**src/rtl/fighter_pkg.sv**
```systemverilog
// Shared action codes, screen bounds and sprite geometry for the fighter controllers.
// Latency: none (constants and pure functions only).
// Backpressure: none.
package fighter_pkg;

   localparam int unsigned SPRITE_W    = 128;
   localparam int unsigned SPRITE_H    = 128;
   localparam int unsigned X_LAST      = 783;   // last visible column
   localparam int unsigned GROUND_LINE = 394;   // feet rest on this line

   localparam logic [9:0] X_MIN    = 10'd144;
   localparam logic [9:0] X_MAX    = 10'(X_LAST + 1 - SPRITE_W);
   localparam logic [9:0] GROUND_Y = 10'(GROUND_LINE - SPRITE_H);
   localparam logic [9:0] START_X  = 10'd200;

   // Frame counter must hold the longest action duration minus one.
   localparam int unsigned CNT_W = 5;
   localparam int unsigned DIV_W = 3;

   typedef enum logic [2:0] {
      ACT_IDLE    = 3'd0,
      ACT_WALK    = 3'd1,
      ACT_PUNCH   = 3'd2,
      ACT_KICK    = 3'd3,
      ACT_BLOCK   = 3'd4,
      ACT_HITSTUN = 3'd5
   } action_t;

   // Sub-frame for timed actions: elapsed frames / 4, held at the last frame.
   function automatic logic [1:0] timed_sub_frame(input logic [CNT_W-1:0] cnt);
      logic [1:0] sf;
      if (cnt[CNT_W-1:2] > 3'd3) sf = 2'd3;
      else                       sf = cnt[3:2];
      return sf;
   endfunction

endpackage

```
**src/rtl/fighter_pos_unit.sv**
```systemverilog
// Moves a 10-bit sprite x by a step in either direction and clamps it to the playfield.
// Latency: combinational.
// Backpressure: none; result is valid whenever inputs are.
module fighter_pos_unit
   import fighter_pkg::*;
#(
   parameter logic [9:0] LIM_LO = X_MIN,
   parameter logic [9:0] LIM_HI = X_MAX
) (
   input  logic [9:0] pos_cur,
   input  logic       move,
   input  logic       dir_up,
   input  logic [3:0] step,
   output logic [9:0] pos_new
);

   logic [10:0] wide;

   // Widen to 11 bits so neither direction can wrap before the clamp.
   always_comb begin
      wide    = {1'b0, pos_cur};
      pos_new = pos_cur;
      if (move) begin
         if (dir_up)                 wide = {1'b0, pos_cur} + {7'd0, step};
         else if (pos_cur < {6'd0, step}) wide = 11'd0;
         else                        wide = {1'b0, pos_cur} - {7'd0, step};

         if (wide < {1'b0, LIM_LO})      pos_new = LIM_LO;
         else if (wide > {1'b0, LIM_HI}) pos_new = LIM_HI;
         else                            pos_new = wide[9:0];
      end
   end

endmodule

```
**src/rtl/fighter_anim_ctrl.sv**
```systemverilog
// Per-player action/position sequencer; all state advances only on frame_tick.
// Latency: outputs update on the clk edge carrying frame_tick and hold until the next one.
// Backpressure: none; hit_in pulses between ticks are latched and applied at the next tick.
module fighter_anim_ctrl
   import fighter_pkg::*;
#(
   parameter logic [9:0]  START_X      = fighter_pkg::START_X,
   parameter logic [9:0]  GROUND_Y     = fighter_pkg::GROUND_Y,
   parameter logic [9:0]  X_MIN        = fighter_pkg::X_MIN,
   parameter logic [9:0]  X_MAX        = fighter_pkg::X_MAX,
   parameter int unsigned WALK_STEP    = 3,
   parameter int unsigned KNOCK_STEP   = 4,
   parameter int unsigned PUNCH_FRAMES = 12,
   parameter int unsigned KICK_FRAMES  = 18,
   parameter int unsigned HIT_FRAMES   = 20,
   parameter int unsigned ATK_START    = 4,
   parameter int unsigned ATK_LEN      = 4,
   parameter int unsigned ANIM_DIV     = 8
) (
   input  logic       clk,
   input  logic       rst_l,
   input  logic       frame_tick,
   input  logic       btn_left,
   input  logic       btn_right,
   input  logic       btn_punch,
   input  logic       btn_kick,
   input  logic       btn_block,
   input  logic       facing_right,
   input  logic       hit_in,
   output logic [9:0] pos_x,
   output logic [9:0] pos_y,
   output logic [2:0] action,
   output logic [1:0] anim_frame,
   output logic       attack_active,
   output logic       busy
);

   logic [2:0]       state_q;
   logic [CNT_W-1:0] cnt_q;
   logic [DIV_W-1:0] div_q;
   logic [1:0]       anim_q;
   logic             atk_q;
   logic             busy_q;
   logic [9:0]       pos_q;
   logic             hit_pend;

   action_t          cur;
   action_t          nxt;
   logic [CNT_W-1:0] cnt_n;
   logic [CNT_W-1:0] dur_m1;
   logic [DIV_W-1:0] div_n;
   logic [1:0]       anim_n;
   logic             atk_n;
   logic             busy_n;
   logic             hit_now;
   logic             move;
   logic             dir_up;
   logic [3:0]       step;
   logic [9:0]       pos_n;

   fighter_pos_unit #(
      .LIM_LO (X_MIN),
      .LIM_HI (X_MAX)
   ) u_pos (
      .pos_cur (pos_q),
      .move    (move),
      .dir_up  (dir_up),
      .step    (step),
      .pos_new (pos_n)
   );

   // State register and frame-synchronous outputs; hit pulses latch between ticks.
   always_ff @(posedge clk or negedge rst_l) begin
      if (!rst_l) begin
         state_q  <= ACT_IDLE;
         cnt_q    <= '0;
         div_q    <= '0;
         anim_q   <= '0;
         atk_q    <= 1'b0;
         busy_q   <= 1'b0;
         pos_q    <= START_X;
         hit_pend <= 1'b0;
      end else if (frame_tick) begin
         state_q  <= nxt;
         cnt_q    <= cnt_n;
         div_q    <= div_n;
         anim_q   <= anim_n;
         atk_q    <= atk_n;
         busy_q   <= busy_n;
         pos_q    <= pos_n;
         hit_pend <= 1'b0;
      end else if (hit_in) begin
         hit_pend <= 1'b1;
      end
   end

   // Next state, frame counter, motion and animation for the coming frame.
   always_comb begin
      // Codes 6/7 are never written but are treated as IDLE if they appear.
      if (state_q <= 3'd5) cur = action_t'(state_q);
      else                 cur = ACT_IDLE;

      hit_now = hit_pend | hit_in;
      nxt     = cur;
      cnt_n   = cnt_q;
      div_n   = '0;
      anim_n  = 2'd0;

      case (cur)
         ACT_PUNCH: dur_m1 = CNT_W'(PUNCH_FRAMES - 1);
         ACT_KICK:  dur_m1 = CNT_W'(KICK_FRAMES - 1);
         default:   dur_m1 = CNT_W'(HIT_FRAMES - 1);
      endcase

      if (hit_now && cur != ACT_BLOCK) begin
         // A fresh hit always restarts hitstun, even while already stunned.
         nxt   = ACT_HITSTUN;
         cnt_n = '0;
      end else begin
         case (cur)
            ACT_PUNCH, ACT_KICK, ACT_HITSTUN: begin
               if (cnt_q == dur_m1) begin
                  nxt   = ACT_IDLE;
                  cnt_n = '0;
               end else begin
                  cnt_n = cnt_q + 1'b1;
               end
            end
            default: begin
               cnt_n = '0;
               if (btn_punch)                  nxt = ACT_PUNCH;
               else if (btn_kick)              nxt = ACT_KICK;
               else if (btn_block)             nxt = ACT_BLOCK;
               else if (btn_left ^ btn_right)  nxt = ACT_WALK;
               else                            nxt = ACT_IDLE;
            end
         endcase
      end

      move   = (nxt == ACT_WALK) || (nxt == ACT_HITSTUN);
      dir_up = (nxt == ACT_WALK) ? btn_right : ~facing_right;
      step   = (nxt == ACT_WALK) ? 4'(WALK_STEP) : 4'(KNOCK_STEP);

      case (nxt)
         ACT_WALK: begin
            // The entering frame counts as the first walk frame of the cycle.
            if (cur == ACT_WALK) begin
               div_n  = (div_q == DIV_W'(ANIM_DIV - 1)) ? '0 : div_q + 1'b1;
               anim_n = (div_n == DIV_W'(ANIM_DIV - 1)) ? anim_q + 2'd1 : anim_q;
            end
         end
         ACT_PUNCH, ACT_KICK, ACT_HITSTUN: anim_n = timed_sub_frame(cnt_n);
         default: anim_n = 2'd0;
      endcase

      atk_n  = ((nxt == ACT_PUNCH) || (nxt == ACT_KICK)) &&
               (32'(cnt_n) >= ATK_START) && (32'(cnt_n) < ATK_START + ATK_LEN);
      busy_n = (nxt == ACT_PUNCH) || (nxt == ACT_KICK) || (nxt == ACT_HITSTUN);
   end

   assign pos_x         = pos_q;
   assign pos_y         = GROUND_Y;
   assign action        = state_q;
   assign anim_frame    = anim_q;
   assign attack_active = atk_q;
   assign busy          = busy_q;

endmodule

```
**config.mk**
```make
export PLATFORM = ihp-sg13g2
export DESIGN_NAME = fighter_anim_ctrl
export DESIGN_NICKNAME = d
export VERILOG_FILES = /design/src/rtl/fighter_pkg.sv /design/src/rtl/fighter_pos_unit.sv /design/src/rtl/fighter_anim_ctrl.sv
export SDC_FILE = /design/constraint.sdc
export NUM_CORES = 1
export LEC_CHECK = 0
export ABC_CLOCK_PERIOD_IN_PS = 4600
export BUFFER_PORTS_ARGS = -buffer_cell sg13g2_buf_1
export CAP_MARGIN = 40
export CORE_MARGIN = 20
export CORE_UTILIZATION = 45
export DETAILED_ROUTE_END_ITERATION = 12
export PLACE_DENSITY = 0.7
export SLEW_MARGIN = 20
export SYNTH_ARGS = -nofsm -noshare
export SYNTH_HDL_FRONTEND = slang
export SYNTH_SLANG_ARGS = --single-unit
```
**constraint.sdc**
```tcl
create_clock -name clk -period 4.6 [get_ports clk]
set_input_delay 0.92 -clock clk [delete_from_list [all_inputs] [get_ports clk]]
set_output_delay 0.92 -clock clk [all_outputs]
set_load 0.02 [all_outputs]
```
==> results.sh, run 1 <==
export IMPL_synthXorXnorAreaFrac_pct=1.051
export IMPL_maxCapViolCount=0
export IMPL_place_ws_ns=1.325
export IMPL_r2r_end="pos_x[2]"
export IMPL_grt_busiest_layer="Metal2"
export IMPL_finalWorstSetupSlack_ns=1.491
export IMPL_regArea_sq_um=1274
export IMPL_max_freq_ghz=0.3216
export IMPL_synth_simple_gate_area_share_pct=33.41
export IMPL_drive_gt1_share_pct=2.770
export IMPL_yosysUniqueCellTypes=35
export IMPL_placed_area_sq_um=4284
export IMPL_antenna_cells=0
export IMPL_drc=0
export IMPL_min_from="attack_active"
export IMPL_critPathTopFamily="compound AO/OA/AOI/OAI gates"
export IMPL_power_density_nw_per_um2=217.2
export IMPL_synth_ff_type="dfrbpq_1"
export IMPL_cp_slowest_cell="a221oi_1"
export IMPL_antenna_found_initial=0
export IMPL_critical_path_max_stage_delay_ns=0.43
export IMPL_clock_skew_ns=0.006267
export IMPL_avgSynthCellArea_sq_um=12.60
export IMPL_reg2reg_depth=12
export IMPL_hold_viol_final=0
export IMPL_drv_fanout=0
export IMPL_synthCells=329
export IMPL_min_delay_path_class="flop to flop"
export IMPL_rr_startpoint="action[1]"
export IMPL_htreeDepth=2
export IMPL_first_global_vias=2414
export IMPL_totalWireLength_microns=8483
export IMPL_core_sq_um=8666
export IMPL_clkSinkCount=26
export IMPL_worst_ep_required_time_ns=4.67
export IMPL_use_metal4_pct=0
export IMPL_hpwl_microns=6812
export IMPL_clkPwrFrac_pct=9.7
export IMPL_first_iter_violations=137
export IMPL_peakVddDrop_v=0.001361
export IMPL_fp_dieH_microns=136.0
export IMPL_vias=2398
export IMPL_die_area_sq_um=18490
export IMPL_cts_setup_buffers=0
export IMPL_cp_arrival_ns=3.18
export IMPL_p_switching_uw=373.0
export IMPL_synth_comb_area_leader="simple AND/OR/NAND/NOR gates"
export IMPL_path_cells="buf_1 > nor2b_1 > a21oi_1 > a221oi_1 > a21o_1 > buf_1 > nand4_1 > a21o_1 > a221oi_1 > nor3_1 > a221oi_1 > a21oi_2 > o21ai_1"
export IMPL_startpoint_type="primary input"
export IMPL_slew_headroom_pct=79.98
export IMPL_cp_end_kind="flop"
export IMPL_ys_seq_area_share_pct=30.74
export IMPL_hold_slack_ns=0.2931
export IMPL_cts_buffers=5
export IMPL_holdPathStages=2
export IMPL_grt_pass1_wl_microns=13930
export IMPL_switching_share_pct=39.33
export IMPL_row_count=24
export IMPL_clock_root_buffer="buf_4"
export IMPL_use_metal2_pct=16.02
export IMPL_ys_ff_latch=26
export IMPL_rrSetupSlack_ns=1.90
export IMPL_p_leak_uw=0.2818
export IMPL_muxShareOfSynthArea_pct=1.751
export IMPL_cp_max_fo=8
export IMPL_layout_nets=371
export IMPL_power_total_uw=948.4
export IMPL_gp_routability_congestion=0.4939
export IMPL_finalCritPeriodShare_pct=67.59
export IMPL_ctsHoldBuffers=0
export IMPL_grt_total_usage_pct=6.601
export IMPL_synth_area_sq_um=4144
export IMPL_min_period_ns=3.109
export IMPL_worst_path_buf_inv=2
export IMPL_via_per_inst=6.643
export IMPL_portBuffers=26
export IMPL_initial_utilization_pct=47.82
export IMPL_clk_latency_ns=0.20
export IMPL_grt_start_max_net_pins=9
export IMPL_cts_tree="done"
export IMPL_setup_violations=0
export IMPL_synth_compound_area_share_pct=25.21
export IMPL_multi_input_area_sq_um=2546
export IMPL_dr_pass1_iters=4
export IMPL_min_to="attack_active"
export IMPL_path_clk_slew_ns=0.05
export IMPL_final_cell_area_sq_um=4367
export IMPL_layout_common_cells="39 x o21ai_1, 39 x buf_1, 36 x nand2_1, 32 x nor2_1, 26 x dfrbpq_1"
export IMPL_yosys_warnings=1
export IMPL_syn_to_final_growth_pct=5.385
export IMPL_grt_ovfl_total=0
export IMPL_setup_tns_ns=0
export IMPL_critical_path_class="primary input to flop"
export IMPL_cp_common_cell="a221oi_1"
export IMPL_worst_pin_slew_ns=0.5020
export IMPL_cts_max_path_buffers=2
export IMPL_status="completed"
export IMPL_ioPinCount=37
export IMPL_power_frac_comb_pct=46.3
export IMPL_p_int_uw=575.1
export IMPL_p_seq_share_pct=43.9
export IMPL_antenna_left=0
export IMPL_wire_per_inst_microns=23.50
export IMPL_slew_viol_final=0
export IMPL_tap_cells=0
export IMPL_ctsResizeCount=0
export IMPL_die_w_microns=136.0
export IMPL_nFillCells=525
export IMPL_metal3_usage_pct=10.96
export IMPL_grt_setup_unrepaired="no"
==> power groups by stage <==
stage	logic, uW	clock network (uW)	registers [uW]
after floorplan	314	0	436
after global placement	431	0	421
after detailed placement	434	0	422
after CTS	437	97.3	417
after global routing	488	103	423
final	439	92.3	417
==> kinds of logic (layout without fill, tap and decap cells) <==
group	count (synthesis)	in the layout
compound gates	100	100
xor+xnor	3	3
mux	4	4
other cells	2	10
buf+inv	42	66
flops	26	26
simple gates	152	152
==> tightest hold or removal path: cells and delay by family (launching register included) <==
| kind | cells | cell delay (ns) |
|---|---|---|
| flops | 1 | 0.18 |
| buf+inv | 1 | 0.03 |
| compound gates | 1 | 0.05 |
==> metrics by stage <==
stage / utilization, % / std cells
global placement: 49.43 / 354
finish: 50.40 / 361
detailed placement: 49.43 / 354
CTS: 50.40 / 361
global route: 50.40 / 361
floorplan: - / 337
==> state kept, by name, summed over array words and instances, names as in the netlist <==
signal,cells
anim_frame,2
busy,1
div_q,3
cnt_q,5
pos_x,10
action,3
attack_active,1
hit_pend,1
==> worst max path at each step <==
stage / startpoint / endpoint / slack (ns) / cells after the start
after floorplan: btn_right / pos_x[2] / 1.88 / 14
after global placement: hit_in / pos_x[2] / 1.41 / 12
after detailed placement: btn_kick / pos_x[2] / 1.33 / 13
after CTS: btn_kick / pos_x[2] / 1.53 / 13
after global routing: btn_kick / pos_x[5] / 1.25 / 13
final: btn_kick / pos_x[2] / 1.49 / 13
==> per-layer routing <==
metal | wire (microns) | up-vias
Metal1 | - | 1238
Metal3 | 3927 | 57
Metal4 | 336 | 0
Metal5 | 0 | -
Metal2 | 4219 | 1103
==> layout make-up <==
cell class	count	area share (%)
repair buffers	39	6.481
flip-flops and latches	26	29.16
clock buffers	5	1.662
multi-input cells	259	58.29
tie cells	10	1.662
clock inverters	2	0.2493
inverters	20	2.493
==> cells in the mapped netlist (all sizes together) (5+ instances only) <==
cell type / instances / area [sq um]
o21ai: 39 / 353.8
nand2: 37 / 272.2
nor2: 32 / 232.2
dfrbpq: 26 / 1274
a21oi: 25 / 237.7
buf: 22 / 201.4
inv: 20 / 108.9
a21o: 16 / 203.2
nand3: 13 / 117.9
a22oi: 11 / 119.3
nor3: 11 / 99.79
a221oi: 9 / 130.6
nor2b: 8 / 76.20
and2: 7 / 63.50
nand2b: 7 / 68.95
and4: 6 / 87.09
nand3b: 6 / 76.20
nand4: 6 / 65.32
or2: 5 / 45.36
No activity file was read; power rests on OpenSTA's default activity.
==> run 2: changes to the inputs <==
--- a/config.mk
+++ b/config.mk
@@ -5,13 +5,13 @@
 export SDC_FILE = /design/constraint.sdc
 export NUM_CORES = 1
 export LEC_CHECK = 0
-export ABC_CLOCK_PERIOD_IN_PS = 4600
+export ABC_CLOCK_PERIOD_IN_PS = 2600
 export BUFFER_PORTS_ARGS = -buffer_cell sg13g2_buf_1
 export CAP_MARGIN = 40
 export CORE_MARGIN = 20
 export CORE_UTILIZATION = 45
 export DETAILED_ROUTE_END_ITERATION = 12
-export PLACE_DENSITY = 0.7
+export PLACE_DENSITY = 0.73
 export SLEW_MARGIN = 20
 export SYNTH_ARGS = -nofsm -noshare
 export SYNTH_HDL_FRONTEND = slang
==> constraint.sdc (replaced) <==
create_clock -name clk -period 2.6 [get_ports clk]
set_input_delay 0.52 -clock clk [delete_from_list [all_inputs] [get_ports clk]]
set_output_delay 0.52 -clock clk [all_outputs]
set_load 0.02 [all_outputs]
==> run 2 against run 1 <==
Net effect: total power increased by 85%; global-route usage increased by 0.078 points; first-iteration DRC count increased by 2.9%; combinational power increased by 94%.
==> results.sh, run 2 (synthesis gave the netlist of run 1 again) <==
export IMPL_status="completed"
export IMPL_p_int_uw=1063
export IMPL_via_per_inst=6.638
export IMPL_row_count=24
export IMPL_drive_gt1_share_pct=3.704
export IMPL_p_leak_uw=0.2701
export IMPL_power_density_nw_per_um2=390.1
export IMPL_setup_violations=0
export IMPL_slew_viol_final=0
export IMPL_totalWireLength_microns=8870
export IMPL_vias=2509
export IMPL_worst_pin_slew_ns=0.2762
export IMPL_hold_viol_final=0
export IMPL_die_w_microns=136.0
export IMPL_antenna_found_initial=0
export IMPL_grt_pass1_wl_microns=14220
export IMPL_largest_register_ffs=10
export IMPL_power_frac_comb_pct=48.5
export IMPL_cts_max_path_buffers=2
export IMPL_nFillCells=539
export IMPL_critical_path_class="flop to flop"
export IMPL_layout_common_cells="53 x buf_1, 39 x o21ai_1, 36 x nand2_1, 32 x nor2_1, 26 x dfrbpq_1"
export IMPL_startpoint_type="flop"
export IMPL_grt_start_max_net_pins=9
export IMPL_p_seq_share_pct=42.2
export IMPL_clock_skew_ns=0.008657
export IMPL_first_iter_violations=141
export IMPL_path_clk_slew_ns=0.05
export IMPL_clkPwrFrac_pct=9.3
export IMPL_cp_max_fo=8
export IMPL_syn_to_final_growth_pct=8.538
export IMPL_clk_latency_ns=0.20
export IMPL_wire_per_inst_microns=23.47
export IMPL_holdPathStages=2
export IMPL_slew_headroom_pct=88.99
export IMPL_fp_dieH_microns=136.0
export IMPL_hpwl_microns=7136
export IMPL_cp_end_kind="flop"
export IMPL_initial_utilization_pct=47.82
export IMPL_min_delay_path_class="flop to flop"
export IMPL_clock_root_buffer="buf_4"
export IMPL_finalCritPeriodShare_pct=93.30
export IMPL_switching_share_pct=39.39
export IMPL_wl_metal4_microns=464
export IMPL_min_period_ns=2.426
export IMPL_htreeDepth=2
export IMPL_p_switching_uw=691.1
export IMPL_placed_area_sq_um=4382
export IMPL_peakVddDrop_v=0.01658
export IMPL_dr_pass1_iters=4
export IMPL_portBuffers=26
export IMPL_ioPinCount=37
export IMPL_cts_tree="done"
export IMPL_final_cell_area_sq_um=4498
export IMPL_hold_slack_ns=0.2884
export IMPL_gp_routability_congestion=0.5110
export IMPL_layout_nets=388
export IMPL_core_sq_um=8666
export IMPL_worst_ep_required_time_ns=2.67
export IMPL_wl_metal2_microns=4237
export IMPL_cts_buffers=5
export IMPL_finalWorstSetupSlack_ns=0.1742
export IMPL_die_area_sq_um=18490
export IMPL_utilization_pct=51.91
export IMPL_grt_total_usage_pct=6.679
export IMPL_tap_cells=0
export IMPL_cp_arrival_ns=2.50
export IMPL_clkSinkCount=26
export IMPL_grt_ovfl_total=0
export IMPL_maxCapViolCount=0
export IMPL_wl_metal3_microns=4147
export IMPL_power_total_uw=1755
export IMPL_max_freq_ghz=0.4122
export IMPL_antenna_left=0
export IMPL_final_common_cell="buf_1"
export IMPL_reg2reg_depth=14
export IMPL_drc=0
export IMPL_place_ws_ns=0.02827
export IMPL_antenna_cells=0
export IMPL_drv_fanout=0
export IMPL_first_global_vias=2430
run 2: cell types whose count changed in the layout (fill, tap and decap cells not counted), sizes merged:
cell,change
buf,+17
run 2: metrics by stage:
| step | cells | TNS [ns] |
|---|---|---|
| detailed placement | 367 | 0 |
| finish | 378 | 0 |
| floorplan | 337 | 0 |
| CTS | 374 | 0 |
| global placement | 367 | 0 |
| global route | 378 | -0.03148 |
run 2: final timing paths:
check                         startpoint       endpoint  slack, ns
max                            action[2]       pos_x[4]       0.17
min                        attack_active  attack_active       0.29
max reg2reg                    action[2]       pos_x[4]       0.17
min reg2reg                attack_active  attack_active       0.29
max in group asynchronous          rst_l       cnt_q[0]       1.64
min in group asynchronous          rst_l       pos_x[6]       0.66
run 2: power by group through the flow:
stage          registers (uW)  logic [uW]  clock network (uW)
6_report                  740         851                 163
5_1_grt                   749         930                 188
4_1_cts                   740         818                 172
3_5_place_dp              747         814                   0
3_3_place_gp              747         798                   0
2_1_floorplan             771         556                   0
run 2: timing repair:
item,CTS,global route
setup buffers,0,4
endpoints found under the setup margin,0,3
gates resized for setup,0,1
hold buffers,0,0
run 2: metal layers:
metal	global-route usage, %	share of wire (%)	up-vias
Metal5	0	0.24	-
Metal1	-	-	1267
Metal4	0.05168	5.2	2
Metal2	16.36	48	1151
Metal3	10.94	47	89
run 2: final cells by class:
cell class                 count  area [sq um]  area share [%]
clock buffer                   5         72.58           1.614
tie                           10         72.58           1.614
clock inverter                 2         10.89          0.2420
sequential                    26          1274           28.32
timing repair buffer          56         411.9           9.157
inverter                      20         108.9           2.420
multi-input combinational    259          2547           56.64
run 2: worst max-delay path: stages, from the launching register on:
cell,delay [ns]
dfrbpq_1,0.24
nand2b_2,0.19
or4_1,0.23
a21o_1,0.20
a22oi_1,0.11
buf_2,0.12
buf_1,0.12
and4_1,0.18
a21o_1,0.10
a221oi_1,0.15
a21o_1,0.16
a221oi_1,0.21
buf_2,0.16
buf_1,0.09
a22oi_1,0.06
==> run 3: changes to the inputs <==
--- a/config.mk
+++ b/config.mk
@@ -5,13 +5,13 @@
 export SDC_FILE = /design/constraint.sdc
 export NUM_CORES = 1
 export LEC_CHECK = 0
-export ABC_CLOCK_PERIOD_IN_PS = 2600
+export ABC_CLOCK_PERIOD_IN_PS = 3050
 export BUFFER_PORTS_ARGS = -buffer_cell sg13g2_buf_1
 export CAP_MARGIN = 40
 export CORE_MARGIN = 20
 export CORE_UTILIZATION = 45
 export DETAILED_ROUTE_END_ITERATION = 12
-export PLACE_DENSITY = 0.73
+export PLACE_DENSITY = 0.7
 export SLEW_MARGIN = 20
 export SYNTH_ARGS = -nofsm -noshare
 export SYNTH_HDL_FRONTEND = slang
==> constraint.sdc (replaced) <==
create_clock -name clk -period 3.05 [get_ports clk]
set_input_delay 0.61 -clock clk [delete_from_list [all_inputs] [get_ports clk]]
set_output_delay 0.61 -clock clk [all_outputs]
set_load 0.02 [all_outputs]
==> run 3 against run 2 <==
Net effect: clock-buffer cell count unchanged; core utilization down 1.2 points; flip-flop and latch count unchanged; combinational power down 20%; critical path type is now primary input to flop.
==> results.sh, run 3 (synthesis gave the netlist of run 1 again) <==
export IMPL_switching_share_pct=39.42
export IMPL_cts_max_path_buffers=2
export IMPL_clock_skew_ns=0.005240
export IMPL_reg2reg_depth=13
export IMPL_antenna_left=0
export IMPL_totalWireLength_microns=8616
export IMPL_power_total_uw=1451
export IMPL_grt_start_max_net_pins=9
export IMPL_ctsResizeCount=0
export IMPL_slew_viol_final=0
export IMPL_grt_total_usage_pct=6.522
export IMPL_rrSetupSlack_ns=0.49
export IMPL_maxCapViolCount=0
export IMPL_vias=2421
export IMPL_layout_common_cells="41 x buf_1, 39 x o21ai_1, 36 x nand2_1, 32 x nor2_1, 26 x dfrbpq_1"
export IMPL_grt_setup_unrepaired="no"
export IMPL_setup_tns_ns=0
export IMPL_grt_ovfl_total=0
export IMPL_placed_area_sq_um=4313
export IMPL_slew_headroom_pct=85.52
export IMPL_ioPinCount=37
export IMPL_cp_end_kind="flop"
export IMPL_via_per_inst=6.651
export IMPL_rr_startpoint="action[2]"
export IMPL_status="completed"
export IMPL_cts_setup_buffers=0
export IMPL_initial_utilization_pct=47.82
export IMPL_layout_nets=374
export IMPL_row_count=24
export IMPL_hold_slack_ns=0.2958
export IMPL_worst_pin_slew_ns=0.3631
export IMPL_min_period_ns=2.595
export IMPL_p_leak_uw=0.2748
export IMPL_wire_per_inst_microns=23.67
export IMPL_p_switching_uw=572.1
export IMPL_fp_dieH_microns=136.0
export IMPL_worst_ep_required_time_ns=3.12
export IMPL_portBuffers=26
export IMPL_peakVddDrop_v=0.002518
export IMPL_antenna_cells=0
export IMPL_drv_fanout=0
export IMPL_path_clk_slew_ns=0.05
export IMPL_min_delay_path_class="flop to flop"
export IMPL_min_from="attack_active"
export IMPL_ctsHoldBuffers=0
export IMPL_first_global_vias=2311
export IMPL_cp_startpoint="hit_in"
export IMPL_critical_path_class="primary input to flop"
export IMPL_dp_cells=357
export IMPL_cts_buffers=5
export IMPL_first_iter_violations=142
export IMPL_dr_pass1_iters=4
export IMPL_power_density_nw_per_um2=330.1
export IMPL_finalNonFillerCells=364
export IMPL_hpwl_microns=6919
export IMPL_cp_max_fo=7
export IMPL_p_int_uw=878.8
export IMPL_clk_latency_ns=0.20
export IMPL_die_area_sq_um=18490
export IMPL_use_metal4_pct=0
export IMPL_htreeDepth=2
export IMPL_p_seq_share_pct=43.5
export IMPL_grt_busiest_layer="Metal2"
export IMPL_drive_gt1_share_pct=3.022
export IMPL_drc=0
export IMPL_r2r_end="pos_x[1]"
export IMPL_antenna_found_initial=0
export IMPL_core_sq_um=8666
export IMPL_clkPwrFrac_pct=9.7
export IMPL_setup_violations=0
export IMPL_setup_worst_path_end="pos_x[1]"
export IMPL_max_freq_ghz=0.3854
export IMPL_largest_register_ffs=10
export IMPL_finalCritPeriodShare_pct=85.08
export IMPL_final_cell_area_sq_um=4396
export IMPL_die_w_microns=136.0
export IMPL_metal3_usage_pct=10.60
export IMPL_power_frac_comb_pct=46.8
export IMPL_clock_root_buffer="buf_4"
export IMPL_startpoint_type="primary input"
export IMPL_syn_to_final_growth_pct=6.086
export IMPL_gp_routability_congestion=0.4919
export IMPL_hold_viol_final=0
export IMPL_cts_tree="done"
export IMPL_cp_arrival_ns=2.66
export IMPL_grt_pass1_wl_microns=13740
export IMPL_use_metal2_pct=16.12
export IMPL_clkSinkCount=26
export IMPL_final_common_cell="buf_1"
export IMPL_tap_cells=0
run 3: how the worst min path moves through the flow:
stage | depth (start not counted) | end | slack, ns
2_1_floorplan | 2 | div_q[2] | 0.27
3_3_place_gp | 2 | attack_active | 0.28
3_5_place_dp | 2 | attack_active | 0.28
4_1_cts | 2 | attack_active | 0.30
5_1_grt | 2 | div_q[1] | 0.33
6_report | 2 | attack_active | 0.30
run 3: worst max-delay path: stages:
cell      delay, ns
buf_1          0.06
nor2_1         0.18
a21oi_1        0.14
nand2b_1       0.12
a22oi_1        0.20
buf_1          0.18
and4_1         0.19
a21o_1         0.14
a221oi_1       0.17
a21o_1         0.17
a221oi_1       0.14
buf_1          0.19
nand2_1        0.08
o21ai_1        0.09
run 3: per-stage QoR:
step | setup WS [ns] | util (%)
floorplan | 0.6447 | -
global placement | 0.3206 | 49.77
detailed placement | 0.2913 | 49.77
CTS | 0.4940 | 50.73
global route | 0.2499 | 50.73
finish | 0.4551 | 50.73
run 3: power by group through the flow:
stage | combinational, uW | sequential [uW] | clock, uW
final | 679 | 632 | 141
after global routing | 745 | 642 | 160
after CTS | 674 | 632 | 145
after detailed placement | 670 | 639 | 0
after global placement | 665 | 637 | 0
after floorplan | 474 | 658 | 0
run 3: cell type report:
| class | count | area [sq um] |
|---|---|---|
| clock inverter | 2 | 10.89 |
| tie | 10 | 72.58 |
| sequential | 26 | 1274 |
| multi-input combinational | 259 | 2546 |
| timing repair buffer | 42 | 312.1 |
| clock buffer | 5 | 72.58 |
| fill | 547 | 4269 |
| inverter | 20 | 108.9 |
run 3: layer usage:
metal | share of wire (%) | vias up | wire [microns]
Metal1 | - | 1244 | -
Metal2 | 50 | 1117 | 4316
Metal3 | 47 | 56 | 4024
Metal4 | 3.1 | 4 | 264
Metal5 | 0.13 | - | 11
